`config.mk`:
```
export PLATFORM = asap7
export DESIGN_NAME = compute_in_memory_array_flat
export DESIGN_NICKNAME = d
export VERILOG_FILES = /design/src/rtl/compute_in_memory_array_if.sv /design/src/rtl/compute_in_memory_array.sv /design/src/flat_wrapper.sv
export SDC_FILE = /design/constraint.sdc
export NUM_CORES = 1
export LEC_CHECK = 0
export BUFFER_PORTS_ARGS = -buffer_cell BUFx4_ASAP7_75t_R
export CORE_ASPECT_RATIO = 0.5
export CORE_UTILIZATION = 30
export CORNER = TC
export DETAILED_ROUTE_END_ITERATION = 8
export HOLD_SLACK_MARGIN = 3.0
export SLEW_MARGIN = 30
export SYNTH_ARGS = -nofsm -noshare
export SYNTH_HDL_FRONTEND = slang
export SYNTH_SLANG_ARGS = --single-unit
```
`constraint.sdc`:
```
# times in ps, capacitances in fF
create_clock -name clk -period 830 [get_ports clk]
set_input_delay 41.5 -clock clk [delete_from_list [all_inputs] [get_ports clk]]
set_output_delay 41.5 -clock clk [all_outputs]
set_load 2 [all_outputs]
```
`src/rtl/compute_in_memory_array_if.sv`:
```
// +----------------------------------------------------------------------------+
// | compute_in_memory_array_if : spike/weight/readout bus of the CIM array     |
// | Rev 1.0                                                                    |
// +----------------------------------------------------------------------------+
`default_nettype none

interface compute_in_memory_array_if #(
    parameter int TAG_W = 2,
    parameter int W_W   = 16,
    parameter int I_W   = 17
);
    logic                    swap;
    logic                    fifo_empty;
    logic                    req_deq;
    logic        [TAG_W-1:0] fired_tag;
    logic                    w_we;
    logic        [TAG_W-1:0] w_pre;
    logic        [TAG_W-1:0] w_post;
    logic signed [W_W-1:0]   w_data;
    logic        [TAG_W-1:0] i_tag;
    logic signed [I_W-1:0]   i_out;
    logic                    busy;
    logic        [2:0]       state_out;

    modport master (
        output swap, fifo_empty, fired_tag, w_we, w_pre, w_post, w_data, i_tag,
        input  req_deq, i_out, busy, state_out
    );

    modport slave (
        input  swap, fifo_empty, fired_tag, w_we, w_pre, w_post, w_data, i_tag,
        output req_deq, i_out, busy, state_out
    );
endinterface

`default_nettype wire

```
`src/rtl/compute_in_memory_array.sv`:
```
// +----------------------------------------------------------------------------+
// | compute_in_memory_array : NxN weight matrix with double-buffered currents  |
// | Rev 1.0                                                                    |
// +----------------------------------------------------------------------------+
`default_nettype none

module compute_in_memory_array #(
    parameter int N           = 4,
    parameter int TAG_W       = 2,
    parameter int W_W         = 16,
    parameter int I_W         = 17,
    parameter int DECAY_SHIFT = 1
) (
    input  wire logic                 clk,
    input  wire logic                 asyn_reset,
    compute_in_memory_array_if.slave  bus
);

    typedef enum logic [2:0] {
        IDLE  = 3'd0,
        FETCH = 3'd1,
        LATCH = 3'd2,
        ACCUM = 3'd3,
        INIT  = 3'd4,
        CLR   = 3'd5
    } state_t;

    state_t                  state_q;
    logic                    bank_sel_q;
    logic                    swap_pend_q;
    logic                    req_deq_q;
    logic        [TAG_W-1:0] cnt_q;
    logic        [TAG_W-1:0] tag_q;
    logic signed [I_W-1:0]   i_out_q;

    logic signed [W_W-1:0]   w_q    [N][N];
    logic signed [I_W-1:0]   bank_q [2][N];

    logic signed [W_W-1:0]   wt_d;
    logic signed [I_W-1:0]   work_d;
    logic signed [I_W-1:0]   front_d;
    logic        [I_W:0]     sum_d;
    logic signed [I_W-1:0]   acc_d;
    logic signed [I_W-1:0]   dec_d;
    logic                    last_d;

    always_ff @(posedge clk) begin
        if (bus.w_we) begin
            w_q[bus.w_pre][bus.w_post] <= bus.w_data;
        end
    end

    always_comb begin
        wt_d    = w_q[tag_q][cnt_q];
        work_d  = bank_q[~bank_sel_q][cnt_q];
        front_d = bank_q[bank_sel_q][cnt_q];
        sum_d   = {work_d[I_W-1], work_d} + {{(I_W+1-W_W){wt_d[W_W-1]}}, wt_d};
        // One extra bit of headroom: differing top bits mean the sum left the I_W range.
        if (sum_d[I_W] != sum_d[I_W-1]) begin
            acc_d = sum_d[I_W] ? {1'b1, {(I_W-1){1'b0}}} : {1'b0, {(I_W-1){1'b1}}};
        end else begin
            acc_d = sum_d[I_W-1:0];
        end
        dec_d  = front_d - (front_d >>> DECAY_SHIFT);
        last_d = (cnt_q == TAG_W'(N-1));
    end

    always_ff @(posedge clk) begin
        if (asyn_reset) begin
            state_q     <= CLR;
            bank_sel_q  <= 1'b0;
            swap_pend_q <= 1'b0;
            cnt_q       <= '0;
            req_deq_q   <= 1'b0;
            i_out_q     <= '0;
        end else begin
            req_deq_q <= 1'b0;
            i_out_q   <= (state_q == CLR) ? '0 : bank_q[bank_sel_q][bus.i_tag];
            if (bus.swap) begin
                swap_pend_q <= 1'b1;
            end
            case (state_q)
                IDLE: begin
                    if (!bus.fifo_empty) begin
                        state_q   <= FETCH;
                        req_deq_q <= 1'b1;
                    end else if (swap_pend_q) begin
                        // Acceptance wins over a coincident pulse, so it is not re-latched.
                        bank_sel_q  <= ~bank_sel_q;
                        swap_pend_q <= 1'b0;
                        cnt_q       <= '0;
                        state_q     <= INIT;
                    end
                end
                FETCH: state_q <= LATCH;
                LATCH: begin
                    tag_q   <= bus.fired_tag;
                    cnt_q   <= '0;
                    state_q <= ACCUM;
                end
                ACCUM: begin
                    bank_q[~bank_sel_q][cnt_q] <= acc_d;
                    cnt_q <= cnt_q + TAG_W'(1);
                    if (last_d) state_q <= IDLE;
                end
                INIT: begin
                    bank_q[~bank_sel_q][cnt_q] <= dec_d;
                    cnt_q <= cnt_q + TAG_W'(1);
                    if (last_d) state_q <= IDLE;
                end
                CLR: begin
                    bank_q[0][cnt_q] <= '0;
                    bank_q[1][cnt_q] <= '0;
                    cnt_q <= cnt_q + TAG_W'(1);
                    if (last_d) state_q <= IDLE;
                end
                default: begin
                    cnt_q   <= '0;
                    state_q <= CLR;
                end
            endcase
        end
    end

    assign bus.req_deq   = req_deq_q;
    assign bus.i_out     = i_out_q;
    assign bus.busy      = (state_q != IDLE) | swap_pend_q;
    assign bus.state_out = state_q;

endmodule

`default_nettype wire
```
`src/flat_wrapper.sv`:
```
// flat-port wrapper written by rule: the top's interface ports become plain ports
module compute_in_memory_array_flat 
#(
    parameter int N           = 4,
    parameter int TAG_W       = 2,
    parameter int W_W         = 16,
    parameter int I_W         = 17,
    parameter int DECAY_SHIFT = 1
)
  (clk, asyn_reset, bus_swap, bus_fifo_empty, bus_fired_tag, bus_w_we, bus_w_pre, bus_w_post, bus_w_data, bus_i_tag, bus_req_deq, bus_i_out, bus_busy, bus_state_out);
  compute_in_memory_array_if #(.TAG_W(TAG_W), .W_W(W_W), .I_W(I_W)) bus_i ();
  input  wire logic clk;
  input  wire logic asyn_reset;
  input wire logic [$bits(bus_i.swap)-1:0] bus_swap;
  input wire logic [$bits(bus_i.fifo_empty)-1:0] bus_fifo_empty;
  input wire logic [$bits(bus_i.fired_tag)-1:0] bus_fired_tag;
  input wire logic [$bits(bus_i.w_we)-1:0] bus_w_we;
  input wire logic [$bits(bus_i.w_pre)-1:0] bus_w_pre;
  input wire logic [$bits(bus_i.w_post)-1:0] bus_w_post;
  input wire logic [$bits(bus_i.w_data)-1:0] bus_w_data;
  input wire logic [$bits(bus_i.i_tag)-1:0] bus_i_tag;
  output wire logic [$bits(bus_i.req_deq)-1:0] bus_req_deq;
  output wire logic [$bits(bus_i.i_out)-1:0] bus_i_out;
  output wire logic [$bits(bus_i.busy)-1:0] bus_busy;
  output wire logic [$bits(bus_i.state_out)-1:0] bus_state_out;
  assign bus_i.swap = bus_swap;
  assign bus_i.fifo_empty = bus_fifo_empty;
  assign bus_i.fired_tag = bus_fired_tag;
  assign bus_i.w_we = bus_w_we;
  assign bus_i.w_pre = bus_w_pre;
  assign bus_i.w_post = bus_w_post;
  assign bus_i.w_data = bus_w_data;
  assign bus_i.i_tag = bus_i_tag;
  assign bus_req_deq = bus_i.req_deq;
  assign bus_i_out = bus_i.i_out;
  assign bus_busy = bus_i.busy;
  assign bus_state_out = bus_i.state_out;
  compute_in_memory_array #(.N(N), .TAG_W(TAG_W), .W_W(W_W), .I_W(I_W), .DECAY_SHIFT(DECAY_SHIFT)) u_core (.clk(clk), .asyn_reset(asyn_reset), .bus(bus_i));
endmodule
```
Word-level counts from Yosys, hierarchy flattened. Memories as Yosys holds them, arrays and structs flattened. A register that Yosys moved wholly into a read port is not among the register bits. Cells that the tools add are included.

Bits in registers: 27. RAM bits: 392. Input bits: 29. Output and inout bits: 22. Memories: 2.

$add $sub $neg: 3. Magnitude comparators: 5. Eq/ne operators: 11. Mux-type cells: 115. Bitwise logic cells: 76. Reductions and logical operators: 12.

Memory list: u_core.w_q (words 4, width 64, read ports 1, clocked after Yosys merged registers in 1, write ports 1, RTL line compute_in_memory_array.sv:36) `logic signed [W_W-1:0] w_q [N][N];`; u_core.bank_q (words 2, width 68, read ports 2, clocked after Yosys merged registers in 1, write ports 2, RTL line compute_in_memory_array.sv:37) `logic signed [I_W-1:0] bank_q [2][N];`.

Operators with widths (count): $mux 68 (5); $mux 17 (9); $bmux 17 s2 (3); $mux 1 (83); $or 1x1->1 (69); $reduce_or 68->1 (1); $mux 64 (1); $mux 16 (3); $demux 17 s2 (1); $bmux 16 s2 (1); $demux 16 s2 (1); $add 17x16->18 (1); $sub 17x16->17 (1); $pmux 3 s4 (1); $ge 3x3->1 const B (3); $mux 3 (3); $not 2->3 (3); $eq 3x2->1 const B (2); $eq 3x3->1 const B (2); $lt 3x1->1 const B (2); $mux 2 (3); $pmux 2 s3 (1); $reduce_and 3->1 (2); $ne 2x1->1 const B (2); 13 further kinds (19).

Longest topological paths before layout. Gate-level depths: netlist (run 1). An unclocked memory read counts as a cell.

Word-level depth: 10. Depth in mapped cells: 26. Mapped depth without buffers: 21.

Least setup slack after synthesis (run 1). OpenSTA, ideal clock, no wires.

Path kind: reg2reg. From: register (tool-made name). To: memory u_core.bank_q[1][13] (netlist name). Setup time: 20.3 ps. Data arrival time: 700.5 ps. Required time: 809.7 ps. Path slack: 109.3 ps. Cell stages (with the launch flop): 27. Path buffers: 5. Period minus slack after synthesis: 720.7 ps. Cell sequence: DFFHQNx1 > BUFx6f > BUFx12f > BUFx3 > NAND2x1 > OA211x2 > OR3x1 > OA211x2 > AND2x2 > FAx1 > INVx1 > AO21x1 > AO21x1 > OA21x2 > AO21x1 > AO21x1 > AND3x1 > NOR2x1 > MAJx2 > FAx1 > BUFx2 > OR2x2 > BUFx2 > NOR2x1 > AOI211x1 > AO21x1 > OA211x2.

RTL lines (RTL line): end, declared (compute_in_memory_array.sv:37).

==> metrics.txt, run 1 <==
HPWL after DPL=between 5000 and 6000 um; CP endpoint kind=flop; max-slew violation count=0; simple logic cell fraction of the synthesized area=0.233; final net count=approximately 2900; final std cells w/o fill=3129; # DRC=0; RSZ-0062 raised after global routing=false; CP arrival=891 ps; final setup fails=0; GRT Util Overall=0.0817; Avg Inst Size Synth=approximately 0.12 um2; Layout Area Growth over Synthesis=3.88%; Final ANT Viol Nets=0; skew final=just over 10 ps; power density over the cells=6240 nW/um2; drt first pass iters=4; M2 Track Usage GR=0.205; Sum Neg Setup Slack=0 ps; worst hold-check path type=in -> reg; root buffer cell=BUFx16f; die area=about 1300 um2; Clock Latency Late Sink=about 85 ps; n_diodes=0; Max Fclk=about 1200 MHz; # IOs=roughly 50; CP Max Fanout=69; final hold vios=0; outcome=complete, no violations; P_leak=~0.35 uW; clk buf depth=3; max_cap viols=0; IR Drop Worst-Case VDD=around 2300 uV; flops & latches, synth=around 420; Die Y=approximately 26 um; pin count of the biggest net entering global routing=104; TritonCTS Sinks=~420; CTS clk-pin slew, worst paths=between 15 and 20 ps; crit path time final=~810 ps; first-pass GRT wire length=roughly 14000 um; Starting Density=0.304; WL/cell=roughly 3.0 um; global route total overflow=0; synthesized instance count=roughly 3000; Slew @ Worst Pin=around 250 ps; Synth top area share=0.347; Die Wd=50.6 um; Required @ worst endpoint=907 ps; synthesized area=roughly 350 um2; Vias/cell=~8.5; adder-cell area share of the yosys netlist=0.00892; row cnt=89; Syn Nets=around 3000; share of layout cells above drive strength 1=0.354; Yosys cell types=42; crit share post-route=0.981; GR Util M3=0.162; final WL=~9500 um; dominant cells by area after synthesis=DFFHQNx1, OA211x2, NAND2x1; count of input and output buffers=50; Slew HR=0.230; vias=around 27000; CP startpoint kind=flop; RePlAce Congestion=about 0.57; CTS tree=done; register area share after synthesis=0.347; post-synthesis xor/xnor area fraction=0.0172; Yosys Warn Count=1; # H-tree levels=1; core area=1170 um2; crit path kind=reg -> reg; DRT iter0 DRCs=623; GRT M4 Usage=0.0188; gr busiest metal=M2; Placed Instances=approximately 3100; cts bufs inserted=22; complex-gate fraction of the synthesized area=0.304; vias in the first global route=roughly 23000; largest area contributor in the netlist=DFFHQNx1; largest family of logic cells by synthesized area=compound AO/OA/AOI/OAI gates
## final timing paths
check                              start                           endpoint  slack, ps  depth (start not counted)
max                                 flop  u_core.bank_q[1][61]$_SDFFE_PP0P_         16                         18
min                             bus_swap      u_core.swap_pend_q$_SDFF_PP0_          9                          4
max reg2reg                         flop  u_core.bank_q[1][61]$_SDFFE_PP0P_         16                         18
min reg2reg  u_core.w_q[0][44]$_DFFE_PP_        u_core.w_q[0][44]$_DFFE_PP_         55                          1
## metrics by stage
stage	worst slack, ps	total power, uW	utilization	area [um2]	hold slack, ps
after floorplan	109	1690	-	354	47.6
after global placement	23.7	1790	0.302	352	54.6
after detailed placement	17.2	1800	0.303	354	56.0
after CTS	10.5	2290	0.315	367	3.53
after global routing	7.02	2360	0.316	368	3.09
final	16.1	2300	0.316	368	8.73
## state kept, by name, summed over array words and instances, names as in the netlist, named ones only
| register | cells |
|---|---|
| u_core.w_q | 256 |
| u_core.bank_q | 136 |
| u_core.bus.i_out | 17 |
| u_core.bus.state_out | 3 |
| u_core.cnt_q | 2 |
| u_core.tag_q | 2 |
| u_core.bank_sel_q | 1 |
| u_core.bus.req_deq | 1 |
| u_core.swap_pend_q | 1 |
## cells in the mapped netlist, drive strengths merged
master and instances:
DFFHQN 422, AO221 13, OR3 83, OAI21 7, OA22 1, OAI22 1, AND5 3, OR2 53
OA33 13, AND3 49, AO31 5, AND2 97, AOI211 8, AO32 10, AO211 3, FA 2
XOR2 18, NOR2 212, INV 288, OA31 1, NAND3 1, OA21 237, NAND2 408, OR4 11
OA211 368, XNOR2 20, BUF 241, AO21 340, NOR3 1, AOI221 4, AO22 2, AND4 18
AOI21 3, MAJ 21
## cells by family (layout without fill, tap and decap cells)
group	count (synthesis)	after routing
buf+inv	529	471
simple gates	936	936
compound gates	1016	1016
xor+xnor	38	38
fa+ha+maj	23	23
flops	422	422
## area by class of cell
cell class / instances / area [um2]
inverter: 288 / 12.7
clock buffer: 32 / 10.5
multi-input combinational: 2013 / 200
timing repair buffer: 144 / 14.8
sequential: 422 / 123
clock inverter: 7 / 0.846
fill: 5229 / 798
tap: 223 / 6.50
## placed cells by master (no fill, tap or decap), types with 19 or more instances in the layout
cell	Yosys	layout
INVx1	286	285
OR2x2	53	53
OA21x2	237	237
DFFHQNx1	422	417
NAND2x1	408	408
AND2x2	96	96
OA211x2	368	368
NOR2x1	212	212
XNOR2x2	20	20
BUFx3	24	42
BUFx6f	8	25
MAJx2	21	21
BUFx4	0	50
BUFx24	0	19
OR3x1	83	83
AND3x1	49	49
BUFx2	202	28
AO21x1	340	340
## critical path, cell delays in order, from the launching register on
cell and delay [ps]:
DFFHQNx3 103, BUFx10 50, OA211x2 67, OR3x1 30
OA211x2 47, OAI21x1 22, AND4x1 37, AND2x2 22
AO21x1 25, AO21x1 25, AND3x1 28, NOR2x1 12
MAJx2 30, FAx1 63, BUFx3 28, BUFx3 40
MAJx2 52, OA211x2 36, OA21x2 25
## where the power goes
| part | internal, uW | switching [uW] | leakage, uW |
|---|---|---|---|
| sequential | 799 | 88.0 | 0.0956 |
| combinational | 476 | 430 | 0.234 |
| clock | 285 | 220 | 0.0176 |
| total | 1560 | 738 | 0.347 |
## timing repair
item,in CTS,in global routing
setup buffers,0,2
hold buffers,24,0
gates resized for setup,0,2
endpoints found under the setup margin,0,128
hold endpoints to repair,256,0
## per-layer routing
layer | vias up | routed length, um
M1 | 9946 | -
M2 | 14931 | 3870
M3 | 1613 | 4420
M4 | 143 | 975
M5 | 0 | 186
M6 | 0 | 0
M7 | - | 0
(Power assumes the default switching activity.)
==> inputs of run 2 (changes only) <==
--- a/config.mk
+++ b/config.mk
@@ -6,7 +6,6 @@
 export NUM_CORES = 1
 export LEC_CHECK = 0
 export BUFFER_PORTS_ARGS = -buffer_cell BUFx4_ASAP7_75t_R
-export CORE_ASPECT_RATIO = 0.5
 export CORE_UTILIZATION = 30
 export CORNER = TC
 export DETAILED_ROUTE_END_ITERATION = 8
==> run 2 against run 1 <==
Against the previous run:
- wire length increased by 0.31%
- die area shrank 0.63%
- via count shrank 0.63%
- clock power is 9.5% lower
- global-route usage increased by 0.18 points
- sequential share of layout area fell by 0.25 points
- first-iteration DRC count rose by 14%
- core utilization decreased by 0.061 points
- design area increased by 0.76%
==> metrics.txt, run 2 (same netlist as run 1, synthesis figures left out) <==
Flop pwr share=0.394; final hold vios=0; # DRC=0; crit share post-route=0.980; crit path time final=around 810 ps; Required @ worst endpoint=a little over 900 ps; global route total overflow=0; power density over the cells=between 6000 and 7000 nW/um2; CP max stage delay=around 78 ps; CP startpoint kind=flop; CP top delay family=compound AO/OA/AOI/OAI gates; final setup fails=0; worst path bufs/invs=2; Sw Share=0.328; root buffer cell=BUFx8; Clk network pwr share=0.203; Int Pwr=about 1500 uW; Die Y=around 36 um; commonest non-fill, non-tap cell in the layout=DFFHQNx1; CP endpoint kind=flop; max-slew violation count=0; CP max-delay cell=DFFHQNx3; cts bufs inserted=23; n_diodes=0; R2R cell count=19; CTS tree=done; Biggest register=u_core.w_q; drt first pass iters=5; hold path depth=4; WL/cell=around 3 um; # IOs=between 50 and 60; outcome=complete, no violations; most frequent cells in the layout=DFFHQNx1, NAND2x1, OA211x2; Starting Density=0.301; worst hold-check path type=in -> reg; final WL=9480 um; Final ANT Viol Nets=0; # fillers=approximately 5400; Placement Cell Area=357 um2; P_leak=between 0.3 and 0.4 uW; CP Max Fanout=between 100 and 150; final net count=~2900; skew final=13.2 ps; Die Wd=~36 um; pin count of the biggest net entering global routing=between 100 and 150; RSZ-0062 raised after global routing=false; max_cap viols=0; GRT Util Overall=0.0836; Max Fclk=approximately 1200 MHz; crit path kind=reg -> reg; CP arrival=between 900 and 1000 ps; row cnt=127; count of input and output buffers=50; Hold Crit Start=bus_fired_tag[0]; IR Drop Worst-Case VDD=approximately 2500 uV; CP cell instances=BUFx24 -> OA211x2 -> OR3x1 -> AND3x1 -> OAI21x1 -> AND3x1 -> AND2x2 -> AO21x1 -> AO21x1 -> AND3x1 -> NOR2x1 -> MAJx2 -> FAx1 -> BUFx3 -> OR2x2 -> NOR2x1 -> AOI211x1 -> AO21x1 -> OA211x2; Slew HR=0.306; fin area=~370 um2; vias in the first global route=22433; share of layout cells above drive strength 1=0.360; switching power=around 740 uW; Largest register FFs=256; Sum Neg Setup Slack=0 ps; Sequential Area=123 um2; TritonCTS Sinks=422; core area=about 1200 um2; first-pass GRT wire length=13600 um; HPWL after DPL=5950 um; CTS clk-pin slew, worst paths=approximately 21 ps; vias=approximately 26000; footprint of the multi-input gates=approximately 200 um2; Layout Area Growth over Synthesis=4.67%; Clock Latency Late Sink=between 100 and 150 ps; clk buf depth=3; # H-tree levels=1; r2r setup slk=17 ps; Vias/cell=slightly above 8; DRT iter0 DRCs=710; reg2reg end=u_core.bank_q[1][13]$_SDFFE_PP0P_; combinational fraction of design power=0.403; Slew @ Worst Pin=between 200 and 250 ps; RePlAce Congestion=roughly 0.59; die area=between 1000 and 1500 um2
run 2: changes by cell type in the layout (fill, tap and decap cells not counted), sizes merged:
cell  previous run  this run
BUF            176       210
INV            294       289
run 2: power by group through the flow:
| stage | clock network, uW | logic, uW | registers [uW] |
|---|---|---|---|
| 3_3_place_gp | 0 | 883 | 908 |
| 3_5_place_dp | 0 | 888 | 907 |
| 6_report | 457 | 906 | 886 |
| 5_1_grt | 476 | 944 | 892 |
| 4_1_cts | 459 | 896 | 887 |
| 2_1_floorplan | 0 | 790 | 898 |
run 2: worst max-delay path by stage:
| stage | from | endpoint | slack, ps | depth (start not counted) |
|---|---|---|---|---|
| floorplan | flop | u_core.bank_q[1][13]$_SDFFE_PP0P_ | 109 | 26 |
| global placement | u_core.cnt_q[0]$_SDFFE_PP0P_ | u_core.bank_q[1][30]$_SDFFE_PP0P_ | 28 | 20 |
| detailed placement | u_core.cnt_q[0]$_SDFFE_PP0P_ | u_core.bank_q[1][30]$_SDFFE_PP0P_ | 24 | 20 |
| CTS | u_core.cnt_q[0]$_SDFFE_PP0P_ | u_core.bank_q[1][13]$_SDFFE_PP0P_ | 11 | 20 |
| global route | u_core.cnt_q[0]$_SDFFE_PP0P_ | u_core.bank_q[1][64]$_SDFFE_PP0P_ | 12 | 21 |
| finish | flop | u_core.bank_q[1][13]$_SDFFE_PP0P_ | 17 | 19 |
run 2: final cells by class:
type,count,area share
clock buffer,40,0.0255
clock inverter,2,0.00138
inverter,288,0.0341
multi-input combinational,2013,0.538
sequential,422,0.332
tap,318,0.0250
timing repair buffer,170,0.0439
run 2: per-layer routing:
layer	vias to the layer above	wire length [um]	track usage
M1	10002	-	-
M6	0	0	0
M5	0	160	0.0104
M2	14872	3960	0.210
M7	-	0	0
M3	1486	4430	0.166
M4	105	940	0.0192
run 2: stage by stage:
step	std cells	power [uW]	utilization	hold slack (ps)	worst slack [ps]
floorplan	2964	1690	-	47.6	109
global placement	3145	1790	0.302	55.5	28.0
detailed placement	3154	1800	0.303	56.2	24.4
CTS	3249	2240	0.315	3.14	11.4
global route	3253	2310	0.315	3.79	11.6
finish	3253	2250	0.315	7.11	16.7
run 2: worst register-to-register path, delay by kind of cell (launching register included):
family,cells,stage delay [ps]
compound gates,7,306
fa+ha+maj,2,105
buf+inv,2,79
flops,1,78
simple gates,8,233
run 2: what timing repair did:
item	in CTS	in global routing
hold buffers	53	1
resized for setup	0	0
hold endpoints to repair	269	3
setup buffers	0	1
setup endpoints to repair	0	122
==> inputs of run 3 (changes only) <==
--- a/config.mk
+++ b/config.mk
@@ -6,10 +6,12 @@
 export NUM_CORES = 1
 export LEC_CHECK = 0
 export BUFFER_PORTS_ARGS = -buffer_cell BUFx4_ASAP7_75t_R
+export CAP_MARGIN = 40
 export CORE_UTILIZATION = 30
 export CORNER = TC
 export DETAILED_ROUTE_END_ITERATION = 8
 export HOLD_SLACK_MARGIN = 3.0
+export RECOVER_POWER = 50
 export SLEW_MARGIN = 30
 export SYNTH_ARGS = -nofsm -noshare
 export SYNTH_HDL_FRONTEND = slang
==> constraint.sdc (replaced) <==
# times in ps, capacitances in fF
create_clock -name clk -period 655 [get_ports clk]
set_input_delay 32.75 -clock clk [delete_from_list [all_inputs] [get_ports clk]]
set_output_delay 32.75 -clock clk [all_outputs]
set_load 2 [all_outputs]
==> run 3 against run 2 <==
Against the previous run:
- the flow now finishes with violations (negative setup slack)
- setup slack worse by 77 ps
- design area grew 5.8%
- first-iteration DRC count down 1.4%
- die area stayed put
- non-clock buffer count grew 203
- sequential power up 26%
==> metrics.txt, run 3 (same netlist as run 1, synthesis figures left out) <==
final std cells w/o fill=about 3500; pin count of the biggest net entering global routing=66; max-slew violation count=0; CP endpoint kind=flop; Placed Instances=between 3000 and 4000; n_diodes=0; commonest non-fill, non-tap cell in the layout=DFFHQNx1; Largest register FFs=around 260; Sw Share=0.327; crit path kind=reg -> reg; failing checks=negative setup slack; first-pass GRT wire length=approximately 14000 um; row cnt=~130; RePlAce Congestion=roughly 0.60; vias=27387; final hold vios=0; CP arrival=805 ps; final setup fails=128; count of input and output buffers=50; cts bufs inserted=24; Starting Density=0.301; # fillers=about 5600; final WL=9710 um; skew final=~14 ps; Required @ worst endpoint=roughly 740 ps; # H-tree levels=1; IR Drop Worst-Case VDD=2850 uV; combinational fraction of design power=0.434; Clock Latency Late Sink=roughly 100 ps; Hold WS=between 10 and 15 ps; DRT iter0 DRCs=700; # DRC=0; power density over the cells=approximately 7700 nW/um2; RSZ-0062 raised after global routing=true; # IOs=around 50; vias in the first global route=between 20000 and 25000; root buffer cell=BUFx8; Flop pwr share=0.367; Final ANT Viol Nets=0; Slew HR=0.333; drt first pass iters=4; core area=~1200 um2; P_leak=0.378 uW; crit share post-route=1.09; outcome=complete, but fails checks; final net count=~3200; CP Max Fanout=7; Vias/cell=about 7.9; GRT Util Overall=0.0852; Biggest register=u_core.w_q; Die Y=roughly 36 um; worst hold-check path type=in -> reg; Die Wd=between 30 and 40 um; max_cap viols=0; clk buf depth=3; crit path time final=715 ps; setup ws final=-60.0 ps; most frequent cells in the layout=DFFHQNx1, NAND2x1, OA211x2; r2r setup slk=-60 ps; WL/cell=between 2 and 3 um; Layout Area Growth over Synthesis=10.7%; CP startpoint kind=flop; Clk network pwr share=0.199; HPWL after DPL=about 6400 um; CTS tree=done; Max Fclk=1400 MHz; Slew @ Worst Pin=214 ps; TritonCTS Sinks=around 420; global route total overflow=0; CTS clk-pin slew, worst paths=between 15 and 20 ps; die area=~1300 um2; share of layout cells above drive strength 1=0.406; switching power=995 uW; Int Pwr=approximately 2000 uW
[run 3: what timing repair did]
action / 4_1_cts / 5_1_grt
hold buffers: 52 / 0
resized for setup: 13 / 23
endpoints found under the setup margin: 128 / 136
setup buffers: 5 / 10
gates cloned: 1 / 5
hold endpoints to repair: 283 / 0
pin swaps: 1 / 12
[run 3: final cells by class]
type,instances,area (um2),share of cell area
inverter,288,12.7,0.0324
timing repair buffer,373,35.7,0.0910
multi-input combinational,2015,201,0.511
sequential,422,123,0.314
tap,318,9.27,0.0236
clock inverter,7,1.56,0.00397
clock buffer,37,9.45,0.0241
[run 3: per-stage QoR]
stage,utilization,worst slack (ps),setup TNS (ps),total power [uW],cell area (um2)
after floorplan,-,-35.7,-2771,2160,355
after global placement,0.317,-122,-13493,2400,373
after detailed placement,0.318,-119,-13150,2400,374
after CTS,0.332,-47.2,-4323,3010,390
after global routing,0.333,-79.3,-8673,3120,393
final,0.333,-60.0,-6105,3040,393
[run 3: final timing paths]
kind | startpoint | end | cells after the start
setup / recovery | flop | u_core.bank_q[0][66]$_SDFFE_PP0P_ | 22
hold / removal | bus_w_data[12] | u_core.w_q[2][44]$_DFFE_PP_ | 5
setup reg to reg | flop | u_core.bank_q[0][66]$_SDFFE_PP0P_ | 22
hold reg to reg | u_core.w_q[0][44]$_DFFE_PP_ | u_core.w_q[0][44]$_DFFE_PP_ | 1
[run 3: routing by layer]
layer  wire length (um)  share of wire  GRT usage  vias up
M2                 3990           0.41      0.215    15247
M6                    0              0          0        0
M3                 4670           0.48      0.173     1611
M4                  908          0.093     0.0153      112
M5                  144          0.015    0.00864        0
M7                    0              0          0        -
M1                    -              -          -    10417
[run 3: power by group through the flow]
| stage | combinational [uW] | clock [uW] | sequential (uW) |
|---|---|---|---|
| final | 1320 | 605 | 1120 |
| after global placement | 1250 | 0 | 1150 |
| after detailed placement | 1260 | 0 | 1140 |
| after floorplan | 1020 | 0 | 1140 |
| after CTS | 1280 | 608 | 1120 |
| after global routing | 1370 | 630 | 1120 |
[run 3: worst max-delay path, cell delays in order (launching register included)]
cell,delay (ps)
DFFHQNx3,75
BUFx6f,29
BUFx12f,22
BUFx12f,20
NAND2x1,8
OA211x2,34
OR3x1,29
OA211x2,41
OAI21x1,17
AND4x1,36
AND2x2,23
AO21x1,23
AO21x1,25
AND3x1,29
NOR2x1,12
MAJx2,31
FAx1,66
BUFx3,32
INVx2,8
AOI211x1,28
OA21x2,34
OR4x1,41
OA211x2,33
